--- config.mk ---
export PLATFORM = asap7
export DESIGN_NAME = signed_seq_divider
export DESIGN_NICKNAME = d
export VERILOG_FILES = /design/src/rtl/signed_seq_divider.sv
export SDC_FILE = /design/constraint.sdc
export NUM_CORES = 1
export LEC_CHECK = 0
export ABC_AREA = 1
export BUFFER_PORTS_ARGS = -buffer_cell BUFx2_ASAP7_75t_R
export CORE_UTILIZATION = 60
export CORNER = TC
export CTS_CLUSTER_SIZE = 30
export DETAILED_ROUTE_END_ITERATION = 16
export HOLD_SLACK_MARGIN = 3.0
export MAX_ROUTING_LAYER = M5
export PLACE_DENSITY = 0.82
export SLEW_MARGIN = 20
export SYNTH_ARGS = -nofsm -noshare
export SYNTH_HDL_FRONTEND = slang
export SYNTH_SLANG_ARGS = --single-unit
--- constraint.sdc ---
# times in ps, capacitances in fF
create_clock -name clk -period 510 [get_ports clk]
set_input_delay 102 -clock clk [delete_from_list [all_inputs] [get_ports clk]]
set_output_delay 102 -clock clk [all_outputs]
set_load 0.5 [all_outputs]
--- src/rtl/signed_seq_divider.sv ---
// Iterative signed divider: restoring shift-subtract on magnitudes, one quotient
// bit per enabled clock, followed by a sign/flag fix-up cycle.
module signed_seq_divider #(
    parameter int DW = 36,
    parameter int VW = 18
) (
    input  logic          clk,
    input  logic          rst,
    input  logic          ce,
    input  logic          start,
    input  logic [DW-1:0] dividend,
    input  logic [VW-1:0] divisor,
    output logic          busy,
    output logic          done,
    output logic [DW-1:0] quotient,
    output logic [VW-1:0] remainder,
    output logic          div_by_zero,
    output logic          ovf
);

    localparam int CW = $clog2(DW);

    typedef enum logic [1:0] {IDLE, CALC, FIX, DONE} state_t;

    state_t        state_q, state_d;
    logic [CW-1:0] cnt_q, cnt_d;
    // Dividend magnitude shifts out the top while quotient bits shift in at the
    // bottom. Unsigned DW bits already hold 2^(DW-1), the magnitude of the most
    // negative dividend.
    logic [DW-1:0] dvd_q, dvd_d;
    logic [VW-1:0] dvs_q, dvs_d;
    logic [VW-1:0] prem_q, prem_d;
    logic          neg_dvd_q, neg_dvd_d;
    logic          neg_dvs_q, neg_dvs_d;
    logic          dz_q, dz_d;
    logic          ovfp_q, ovfp_d;
    logic [DW-1:0] quo_q, quo_d;
    logic [VW-1:0] rem_q, rem_d;
    logic          dzo_q, dzo_d;
    logic          ovo_q, ovo_d;

    logic [VW:0]   shifted, diff;
    logic          qbit;

    // Partial remainder stays below |divisor| <= 2^(VW-1), so the shifted value
    // fits VW bits and the trial difference needs only one extra sign bit.
    assign shifted = {prem_q, dvd_q[DW-1]};
    assign diff    = shifted - {1'b0, dvs_q};
    assign qbit    = ~diff[VW];

    always_comb begin
        state_d   = state_q;
        cnt_d     = cnt_q;
        dvd_d     = dvd_q;
        dvs_d     = dvs_q;
        prem_d    = prem_q;
        neg_dvd_d = neg_dvd_q;
        neg_dvs_d = neg_dvs_q;
        dz_d      = dz_q;
        ovfp_d    = ovfp_q;
        quo_d     = quo_q;
        rem_d     = rem_q;
        dzo_d     = dzo_q;
        ovo_d     = ovo_q;
        case (state_q)
            IDLE: begin
                if (start) begin
                    dvd_d     = dividend[DW-1] ? -dividend : dividend;
                    dvs_d     = divisor[VW-1]  ? -divisor  : divisor;
                    neg_dvd_d = dividend[DW-1];
                    neg_dvs_d = divisor[VW-1];
                    dz_d      = (divisor == '0);
                    ovfp_d    = (dividend == {1'b1, {(DW-1){1'b0}}}) && (divisor == '1);
                    prem_d    = '0;
                    cnt_d     = '0;
                    state_d   = (divisor == '0) ? FIX : CALC;
                end
            end
            CALC: begin
                prem_d = qbit ? diff[VW-1:0] : shifted[VW-1:0];
                dvd_d  = {dvd_q[DW-2:0], qbit};
                cnt_d  = cnt_q + 1'b1;
                if (cnt_q == CW'(DW-1))
                    state_d = FIX;
            end
            FIX: begin
                if (dz_q) begin
                    quo_d = '0;
                    rem_d = '0;
                    dzo_d = 1'b1;
                    ovo_d = 1'b0;
                end else begin
                    // -2^(DW-1)/-1 lands here with magnitude 2^(DW-1), which
                    // reads back as -2^(DW-1): the required wrap.
                    quo_d = (neg_dvd_q ^ neg_dvs_q) ? -dvd_q : dvd_q;
                    rem_d = neg_dvd_q ? -prem_q : prem_q;
                    dzo_d = 1'b0;
                    ovo_d = ovfp_q;
                end
                state_d = DONE;
            end
            DONE:    state_d = IDLE;
            default: state_d = IDLE;
        endcase
    end

    always_ff @(posedge clk or posedge rst) begin
        if (rst) begin
            state_q   <= IDLE;
            cnt_q     <= '0;
            dvd_q     <= '0;
            dvs_q     <= '0;
            prem_q    <= '0;
            neg_dvd_q <= 1'b0;
            neg_dvs_q <= 1'b0;
            dz_q      <= 1'b0;
            ovfp_q    <= 1'b0;
            quo_q     <= '0;
            rem_q     <= '0;
            dzo_q     <= 1'b0;
            ovo_q     <= 1'b0;
        end else if (ce) begin
            state_q   <= state_d;
            cnt_q     <= cnt_d;
            dvd_q     <= dvd_d;
            dvs_q     <= dvs_d;
            prem_q    <= prem_d;
            neg_dvd_q <= neg_dvd_d;
            neg_dvs_q <= neg_dvs_d;
            dz_q      <= dz_d;
            ovfp_q    <= ovfp_d;
            quo_q     <= quo_d;
            rem_q     <= rem_d;
            dzo_q     <= dzo_d;
            ovo_q     <= ovo_d;
        end
    end

    assign busy        = (state_q == CALC) || (state_q == FIX);
    assign done        = (state_q == DONE);
    assign quotient    = quo_q;
    assign remainder   = rem_q;
    assign div_by_zero = dzo_q;
    assign ovf         = ovo_q;

endmodule
Word level (Yosys, flattened, before mapping)
Index checks and enable logic that the tools add are counted.
- register bits: 140
- bits of input ports: 58
- logic and storage cells: 57
- $add $sub $neg: 6
- equal/unequal tests: 8
- muxes and demuxes: 19
- bitwise logic cells: 2
- reduce and logical (&&, ||, !) cells: 9
- operator list (cell ; count):
    $mux 36 ; 4
    $mux 18 ; 5
    $neg 36->36 ; 2
    $pmux 36 s2 ; 1
    $eq 36x36->1 const B ; 1
    $neg 18->18 ; 2
    $pmux 18 s2 ; 1
    $sub 19x18->19 ; 1
    $eq 18x18->1 const B ; 1
    $logic_not 18->1 ; 1
    $pmux 6 s2 ; 1
    $reduce_and 3->1 ; 3
    $pmux 2 s4 ; 1
    $add 6x1->6 const B ; 1
    $eq 6x6->1 const B ; 1
    $mux 2 ; 3
    $mux 6 ; 1
    $eq 2x2->1 const B ; 2
    $ne 2x2->1 const B ; 2
    $eq 2x1->1 const B ; 1
    $logic_not 2->1 ; 1
    $mux 1 ; 2
    $reduce_and 2->1 ; 1
    $reduce_bool 2->1 ; 1
    4 further kinds ; 4

Logic depth before layout (Yosys ltp)
Gate-level depths: netlist of run 1.
- word-level depth: 4
- depth in mapped cells: 12
- depth with buffers taken out: 11

Worst setup path after synthesis of run 1
OpenSTA, ideal clock, no wires.
- path type: flip-flop to output port
- from: register state_q[1]
- to: output port busy
- data arrival time: 283.6 ps
- required time: 408.0 ps
- path slack: 124.4 ps
- stages on the path, launching flop included: 6
- buffers on the path: 1
- path through: DFFASRHQNx1 INVx1 NOR2x1 INVx1 BUFx2 NAND2x1
- cells in the longest elaborated chain, start to end: 2
- elaborated cells between the ends (all ways): 3
- those cells by class: 2 x eq/ne; 1 x reduce/logical
- RTL lines (item ; RTL line ; text):
    start: declaration ; 25 ; state_t state_q, state_d;
    start signal: assignment ; 123 ; state_q <= state_d;
    $eq 2x1->1 or $eq 2x2->1 (tied branches) ; 139 ; assign busy = (state_q == CALC) || (state_q == FIX);
    $logic_or 1x1->1 * ; 139 ;
    end: declaration ; 13 ; output logic busy,
Mark *: on every way between the ends. The rest lies on a longest branch, timed or not.

Worst setup path after layout of run 1
- from: register dvd_q[35]
- to: register dvd_q[0]
- cells in the longest elaborated chain, start to end: 3
- RTL lines (item ; RTL line ; text):
    start: declaration ; 30 ; logic [DW-1:0] dvd_q, dvd_d;
    start signal: assignment ; 125 ; dvd_q <= dvd_d;
    $sub 19x18->19 ; 48 ; assign diff = shifted - {1'b0, dvs_q};
    $not 1->1 ; 49 ; assign qbit = ~diff[VW];
    $pmux 36 s2 ; 65 ; case (state_q)
No other way between the ends.
A chain may end at the register's enable or synchronous reset.

==> results of run 1 <==
[cells in the mapped netlist (6+ instances only)]
| master | instances |
|---|---|
| AOI21x1 | 44 |
| OAI22x1 | 32 |
| INVx1 | 189 |
| OA21x2 | 40 |
| AND4x1 | 8 |
| OR4x1 | 6 |
| NOR2x1 | 121 |
| OR2x2 | 7 |
| AND3x1 | 38 |
| XNOR2x2 | 15 |
| NAND3x1 | 13 |
| NOR3x1 | 11 |
| INVx2 | 8 |
| DFFASRHQNx1 | 140 |
| AND2x2 | 46 |
| OAI21x1 | 97 |
| OR3x1 | 15 |
| BUFx2 | 43 |
| NAND2x1 | 111 |
| XOR2x2 | 80 |
| AO32x1 | 8 |
| AO22x1 | 29 |
| AO21x1 | 109 |
[area by class of cell]
cell class	count	area, µm²	area share
timing repair buffer	130	9.871	0.05479
tap	120	3.499	0.01942
tie	140	6.124	0.03399
multi-input combinational	856	93.57	0.5194
inverter	199	8.938	0.04961
sequential	140	53.07	0.2946
clock inverter	7	0.6269	0.003480
clock buffer	23	4.461	0.02476
[cells in the final DEF, fill, tap and decap left out, drive strengths merged]
cell	instances
AND2	46
AND3	38
AND4	8
AO21	110
AO22	30
AO32	8
AOI21	44
AOI22	2
BUF	153
DFFASRHQN	140
FA	1
INV	206
MAJ	2
NAND2	115
NAND3	15
NOR2	123
NOR3	11
OA21	40
OA22	2
OAI21	97
OAI22	32
OR2	7
OR3	16
OR4	6
OR5	4
TIEHI	140
XNOR2	18
XOR2	81
[registers in the layout (all words and copies together), names as in the netlist]
register and flops:
dz_q 1, neg_dvd_q 1, state_q 2, neg_dvs_q 1, ovf 1, cnt_q 6, dvs_q 18, prem_q 18
remainder 18, quotient 36, div_by_zero 1, ovfp_q 1, dvd_q 36
[through the flow]
stage	utilization	worst slack, ps
2_1_floorplan	-	29.56
3_5_place_dp	0.6627	108.9
6_report	0.6820	104.7
5_1_grt	0.6820	93.63
3_3_place_gp	0.6627	114.6
4_1_cts	0.6820	109.7
[cell families after synthesis]
family / Yosys count / share of synthesized area
AND/OR/NAND/NOR: 389 / 0.2298
other: 1 / 0.0002727
XOR/XNOR: 99 / 0.09934
flip-flops: 140 / 0.3308
buffers and inverters: 254 / 0.08561
AO/OA/AOI/OAI: 365 / 0.2512
adder cells (fa/ha/maj): 3 / 0.002908
[power by group]
group / internal [µW] / leakage, µW / switching [µW] / total, µW
clock: 186 / 0.00738 / 132 / 318
sequential: 517 / 0.0232 / 177 / 694
combinational: 779 / 0.0865 / 895 / 1670
[worst reg2reg max path: stages, from the launching register on]
cell         delay [ps]
DFFASRHQNx1          74
NAND2x1              26
INVx1                15
FAx1                 29
AND3x1               39
OAI21x1              21
OAI21x1              25
AOI21x1              20
XOR2x2               81
NOR2x1               33
OAI22x1              16
[worst max path at each step]
stage | cells after the start | from | endpoint | slack (ps)
6_report | 10 | dvd_q[35]$_DFFE_PP0P_ | dvd_q[0]$_DFFE_PP0P_ | 105
5_1_grt | 10 | dvd_q[35]$_DFFE_PP0P_ | dvd_q[0]$_DFFE_PP0P_ | 94
4_1_cts | 10 | dvd_q[35]$_DFFE_PP0P_ | dvd_q[0]$_DFFE_PP0P_ | 110
3_5_place_dp | 12 | dividend[2] | dvd_q[31]$_DFFE_PP0P_ | 109
3_3_place_gp | 12 | dividend[2] | dvd_q[31]$_DFFE_PP0P_ | 115
2_1_floorplan | 1 | rst | cnt_q[0]$_DFFE_PP0P_ | 30
[metal layers]
layer  share of wire  vias up
M1                 -     4391
M2              0.42     6268
M3              0.45      764
M4              0.11       60
M5             0.017        0
M6                 0        0
M7                 0        -
==> flow_metrics.py, run 1 <==
metrics = {
    "sta": {
        "rsz0062_at_grt": "no",
        "fin_skew_ps": 5.429,
        "tns_ps": 0,
        "setup_viol_count_final": 0,
        "fin_crit_sh": 0.7947,
        "timing.fmax_ghz": 2.467,
        "hold_violations": 0,
        "fin_hold_ws_ps": 38.41,
        "slew-limit-headroom": 0.3407,
        "worst_pin_slew_ps": 211.0,
        "fin_crit_ps": 405.3,
        "final_max_slew_viol_count": 0,
    },
    "synth": {
        "synth_area_leaders": "DFFASRHQNx1 (33%), XOR2x2 (8.0%), OAI21x1 (7.1%), NOR2x1 (6.6%), NAND2x1 (6.1%)",
        "synth_area_um2": 160.4,
        "synthCells": 1251,
        "ys_seq_area_frac": 0.3308,
        "syn_avg_cell_area_um2": 0.1282,
        "synth_top_cell_area_share": 0.3308,
        "ys_seq_elements": 140,
        "async_flop_share": 1.000,
        "synth_top_area_cell": "DFFASRHQNx1",
        "ys.flop_type": "DFFASRHQNx1",
        "yosysWarnings": 1,
        "netlist-cell-type-count": 42,
    },
    "critical_path": {
        "cp_cell_sequence": "NAND2x1, INVx1, FAx1, AND3x1, OAI21x1, OAI21x1, AOI21x1, XOR2x2, NOR2x1, OAI22x1",
        "r2r_end": "dvd_q[0]$_DFFE_PP0P_",
        "cpLargestDelayFamily": "simple AND/OR/NAND/NOR gates",
        "cp.required_ps": 567,
        "setup.worst_path.start_class": "register",
        "reg2reg_slack_ps": 105,
        "timing.rr.start": "dvd_q[35]$_DFFE_PP0P_",
        "worstRegToRegCells": 10,
        "path_max_fanout": 19,
        "cpMostUsedCell": "OAI21x1",
        "critPathBufInv": 1,
        "max_stage_delay_ps": 81,
        "crit_slowest_cell": "XOR2x2",
        "path_class": "register to register",
        "worstPathArrival_ps": 463,
        "endpoint_kind": "register",
    },
    "detailed_routing": {
        "detail_route.iter0.violations": 237,
        "drtAntennaViolNets": 0,
        "dr_wl_m3_mm": 1.428,
        "wl_mm": 3.142,
        "wire_per_inst_um": 1.946,
        "viasPerCell": 7.110,
        "firstDrtPassIters": 4,
        "route.m4.wl_um": 346,
        "drc": 0,
        "wl_m2_mm": 1.314,
        "via_count": 11480,
    },
    "place": {
        "port_buffers": 115,
        "place_inst": 1585,
        "place.gp.congestion": 0.6106,
        "post_dp_cell_area_um2": 175.1,
        "place_hpwl_mm": 2.436,
    },
    "grt": {
        "grt_use_m3": 0.2059,
        "m2_usage": 0.3122,
        "grt_pass1_vias": 10340,
        "overflow": 0,
        "grt_util_all_layers": 0.1480,
        "grt_max_degree": 141,
        "grt_pass1_wl_mm": 5.077,
        "m4_usage": 0.02332,
        "grt-busiest-layer": "M2",
    },
    "final_layout": {
        "drive_gt1_frac": 0.2508,
        "area_growth_pct": 12.31,
        "finalNetCount": 1543,
        "n_fill_cell": 1423,
        "final_area_um2": 180.2,
        "instances_no_fill": 1615,
        "antenna_cells": 0,
    },
    "clock_network": {
        "clockBufferDepth": 2,
        "clk_pin_slew_ps": 15,
        "root_buffer": "BUFx4",
        "numCtsBuffers": 17,
        "cts_max_level": 4,
        "clk_latency_ps": 85,
        "cts_setup_buffers": 0,
        "cts_resized": 0,
        "holdBufCountCts": 0,
        "tritoncts": "built",
        "cts.sinks": 140,
    },
    "min_path": {
        "worstHoldEndpoint": "dvs_q[15]$_DFFE_PP0P_",
        "hp-class": "input pin to register",
        "holdPathStages": 3,
        "worstHoldStart": "divisor[15]",
    },
    "floorplanning": {
        "start_util": 0.6072,
        "chipHeight_um": 18.35,
        "die_area_um2": 336.8,
        "die_w_um": 18.35,
        "coreArea_um2": 264.2,
        "num_io_pins": 116,
        "std_cell_rows": 60,
    },
    "run_status": {
        "run_status": "complete, no violations",
    },
    "pwr": {
        "p_per_area_nw_per_um2": 14910,
        "p_leak_uw": 0.1171,
        "total_power_uw": 2686,
        "peakVddDrop_mv": 5.979,
    },
    "flow_run": {
        "maxCapViolCount": 0,
    },
}
Power figures use the tool's default switching activity.
==> inputs of run 2 (changes only) <==
CORE_UTILIZATION = 55   (was 60)
PLACE_DENSITY = 0.79   (was 0.82)
clock period = 340 ps   (was 510 ps; I/O delays follow)
==> run 2 against run 1 <==
  * The run now ends with setup timing unresolved
  * Clock power increased by 50%
  * Combinational power rose by 69%
  * Flip-flop and latch count stayed put
  * Global-route usage fell by 0.18 points
  * Sequential power up 41%
  * Die area grew 8.1%
  * Clock skew is 0.11 ps higher
==> flow_metrics.py, run 2 (synthesis results as in run 1) <==
metrics = {
    "final_layout": {
        "antenna_cells": 0,
        "finalNetCount": 1621,
        "area_growth_pct": 17.19,
        "drive_gt1_frac": 0.2912,
        "instances_no_fill": 1697,
        "final_common_cell": "INVx1",
        "seqCellArea_um2": 53.07,
        "final_cell_mix": "INVx1 (186), DFFASRHQNx1 (140), TIEHIx1 (140), NOR2x1 (117), BUFx2 (117)",
        "n_fill_cell": 1556,
        "multiInputGateArea_um2": 93.81,
    },
    "place": {
        "place_hpwl_mm": 2.669,
        "place.gp.congestion": 0.6336,
        "port_buffers": 115,
        "place_inst": 1659,
    },
    "sta": {
        "slew-limit-headroom": 0.5828,
        "final_max_slew_viol_count": 0,
        "worst_pin_slew_ps": 133.5,
        "fin_crit_ps": 341.4,
        "setup_viol_count_final": 6,
        "setup_ws_ps": -1.423,
        "tns_ps": -3.057,
        "fin_skew_ps": 5.534,
        "fin_crit_sh": 1.004,
        "timing.fmax_ghz": 2.929,
        "rsz0062_at_grt": "yes",
        "hold_violations": 0,
    },
    "detailed_routing": {
        "top_layer_used": "M5",
        "drc": 0,
        "route.m4.wl_um": 391,
        "wl_mm": 3.310,
        "viasPerCell": 7.001,
        "drtAntennaViolNets": 0,
        "dr_wl_m3_mm": 1.471,
        "via_count": 11880,
        "wl_m2_mm": 1.381,
        "firstDrtPassIters": 4,
        "detail_route.iter0.violations": 301,
        "wire_per_inst_um": 1.951,
    },
    "critical_path": {
        "path_class": "register to register",
        "cpLargestDelayFamily": "simple AND/OR/NAND/NOR gates",
        "path_max_fanout": 6,
        "reg2reg_slack_ps": -1,
        "setup.worst_path.start_class": "register",
        "r2r_end": "dvd_q[0]$_DFFE_PP0P_",
        "worstPathArrival_ps": 402,
        "endpoint_kind": "register",
        "worstRegToRegCells": 12,
        "cp.required_ps": 400,
        "timing.rr.start": "dvs_q[0]$_DFFE_PP0P_",
        "max_stage_delay_ps": 59,
        "critPathBufInv": 3,
        "crit_slowest_cell": "DFFASRHQNx1",
        "cp_cell_sequence": "INVx1, NAND2x1, INVx1, FAx1, AND3x1, OAI21x1, OAI21x1, AOI21x1, XOR2x2, BUFx6f, NOR2x1, OAI22x1",
    },
    "floorplanning": {
        "chipHeight_um": 19.08,
        "std_cell_rows": 62,
        "coreArea_um2": 284.7,
        "num_io_pins": 116,
        "die_w_um": 19.08,
        "die_area_um2": 364.0,
        "start_util": 0.5634,
    },
    "grt": {
        "grt_util_all_layers": 0.1462,
        "grt_pass1_wl_mm": 5.307,
        "overflow": 0,
        "grt_pass1_vias": 10670,
        "grt_max_degree": 53,
    },
    "clock_network": {
        "cts.sinks": 140,
        "clockBufferDepth": 2,
        "clk_latency_ps": 85,
        "numCtsBuffers": 17,
        "root_buffer": "BUFx4",
        "tritoncts": "built",
        "clk_pin_slew_ps": 16,
        "cts_max_level": 4,
    },
    "flow_run": {
        "maxCapViolCount": 0,
    },
    "pwr": {
        "peakVddDrop_mv": 7.927,
        "p_leak_uw": 0.1282,
        "p_per_area_nw_per_um2": 22780,
    },
    "min_path": {
        "hp-class": "input pin to asynchronous set/reset pin",
    },
    "run_status": {
        "run_status": "finished with violations",
        "violations": "setup timing",
    },
}
==> run 2: per-layer routing <==
metal  vias to the layer above  global-route usage
M1                        4546                   -
M2                        6486              0.3037
M3                         786              0.2011
M4                          62             0.02556
M5                           0             0.02086
M6                           0                   -
M7                           -                   -
==> run 2: how the worst max path moves through the flow <==
| stage | from | endpoint | slack [ps] | depth (start not counted) |
|---|---|---|---|---|
| 4_1_cts | dvs_q[0]$_DFFE_PP0P_ | dvd_q[0]$_DFFE_PP0P_ | 0.1 | 12 |
| 6_report | dvs_q[0]$_DFFE_PP0P_ | dvd_q[0]$_DFFE_PP0P_ | -1 | 12 |
| 3_5_place_dp | dividend[7] | dvd_q[27]$_DFFE_PP0P_ | -1 | 12 |
| 3_3_place_gp | dividend[7] | dvd_q[25]$_DFFE_PP0P_ | 0.3 | 12 |
| 5_1_grt | dvs_q[0]$_DFFE_PP0P_ | dvd_q[0]$_DFFE_PP0P_ | -12 | 12 |
| 2_1_floorplan | dvs_q[0]$_DFFE_PP0P_ | prem_q[13]$_DFFE_PP0P_ | -21 | 12 |
==> run 2: cell type report <==
| cell class | count | share of cell area |
|---|---|---|
| inverter | 199 | 0.04770 |
| clock inverter | 7 | 0.003335 |
| multi-input combinational | 856 | 0.4990 |
| tap | 124 | 0.01923 |
| tie | 140 | 0.03257 |
| clock buffer | 23 | 0.02373 |
| timing repair buffer | 208 | 0.09214 |
| sequential | 140 | 0.2823 |
==> run 2: timing repair <==
action / 4_1_cts / 5_1_grt
setup endpoints to repair: 1 / 21
gates resized for setup: 1 / 14
pin swaps: 0 / 4
hold endpoints to repair: 1 / 0
hold buffers: 1 / 0
cloned: 0 / 2
setup buffers: 1 / 4
==> run 2: power breakdown <==
group	total, µW	internal [µW]	switching, µW
Clock	478	279	199
Combinational	2830	1360	1470
Sequential	976	775	201
Total	4280	2410	1870
==> run 2: per-stage QoR <==
stage / power, µW / cell area, µm² / setup slack (ps) / util / hold WS [ps]
floorplan: 3268 / 166.5 / -20.72 / - / 54.09
global placement: 3694 / 181.7 / 0.2593 / 0.6382 / 58.28
detailed placement: 3730 / 181.7 / -1.039 / 0.6382 / 57.99
global route: 4443 / 188.0 / -12.45 / 0.6602 / 5.682
finish: 4282 / 188.0 / -1.423 / 0.6602 / 7.688
CTS: 4214 / 187.0 / 0.1275 / 0.6567 / 5.811
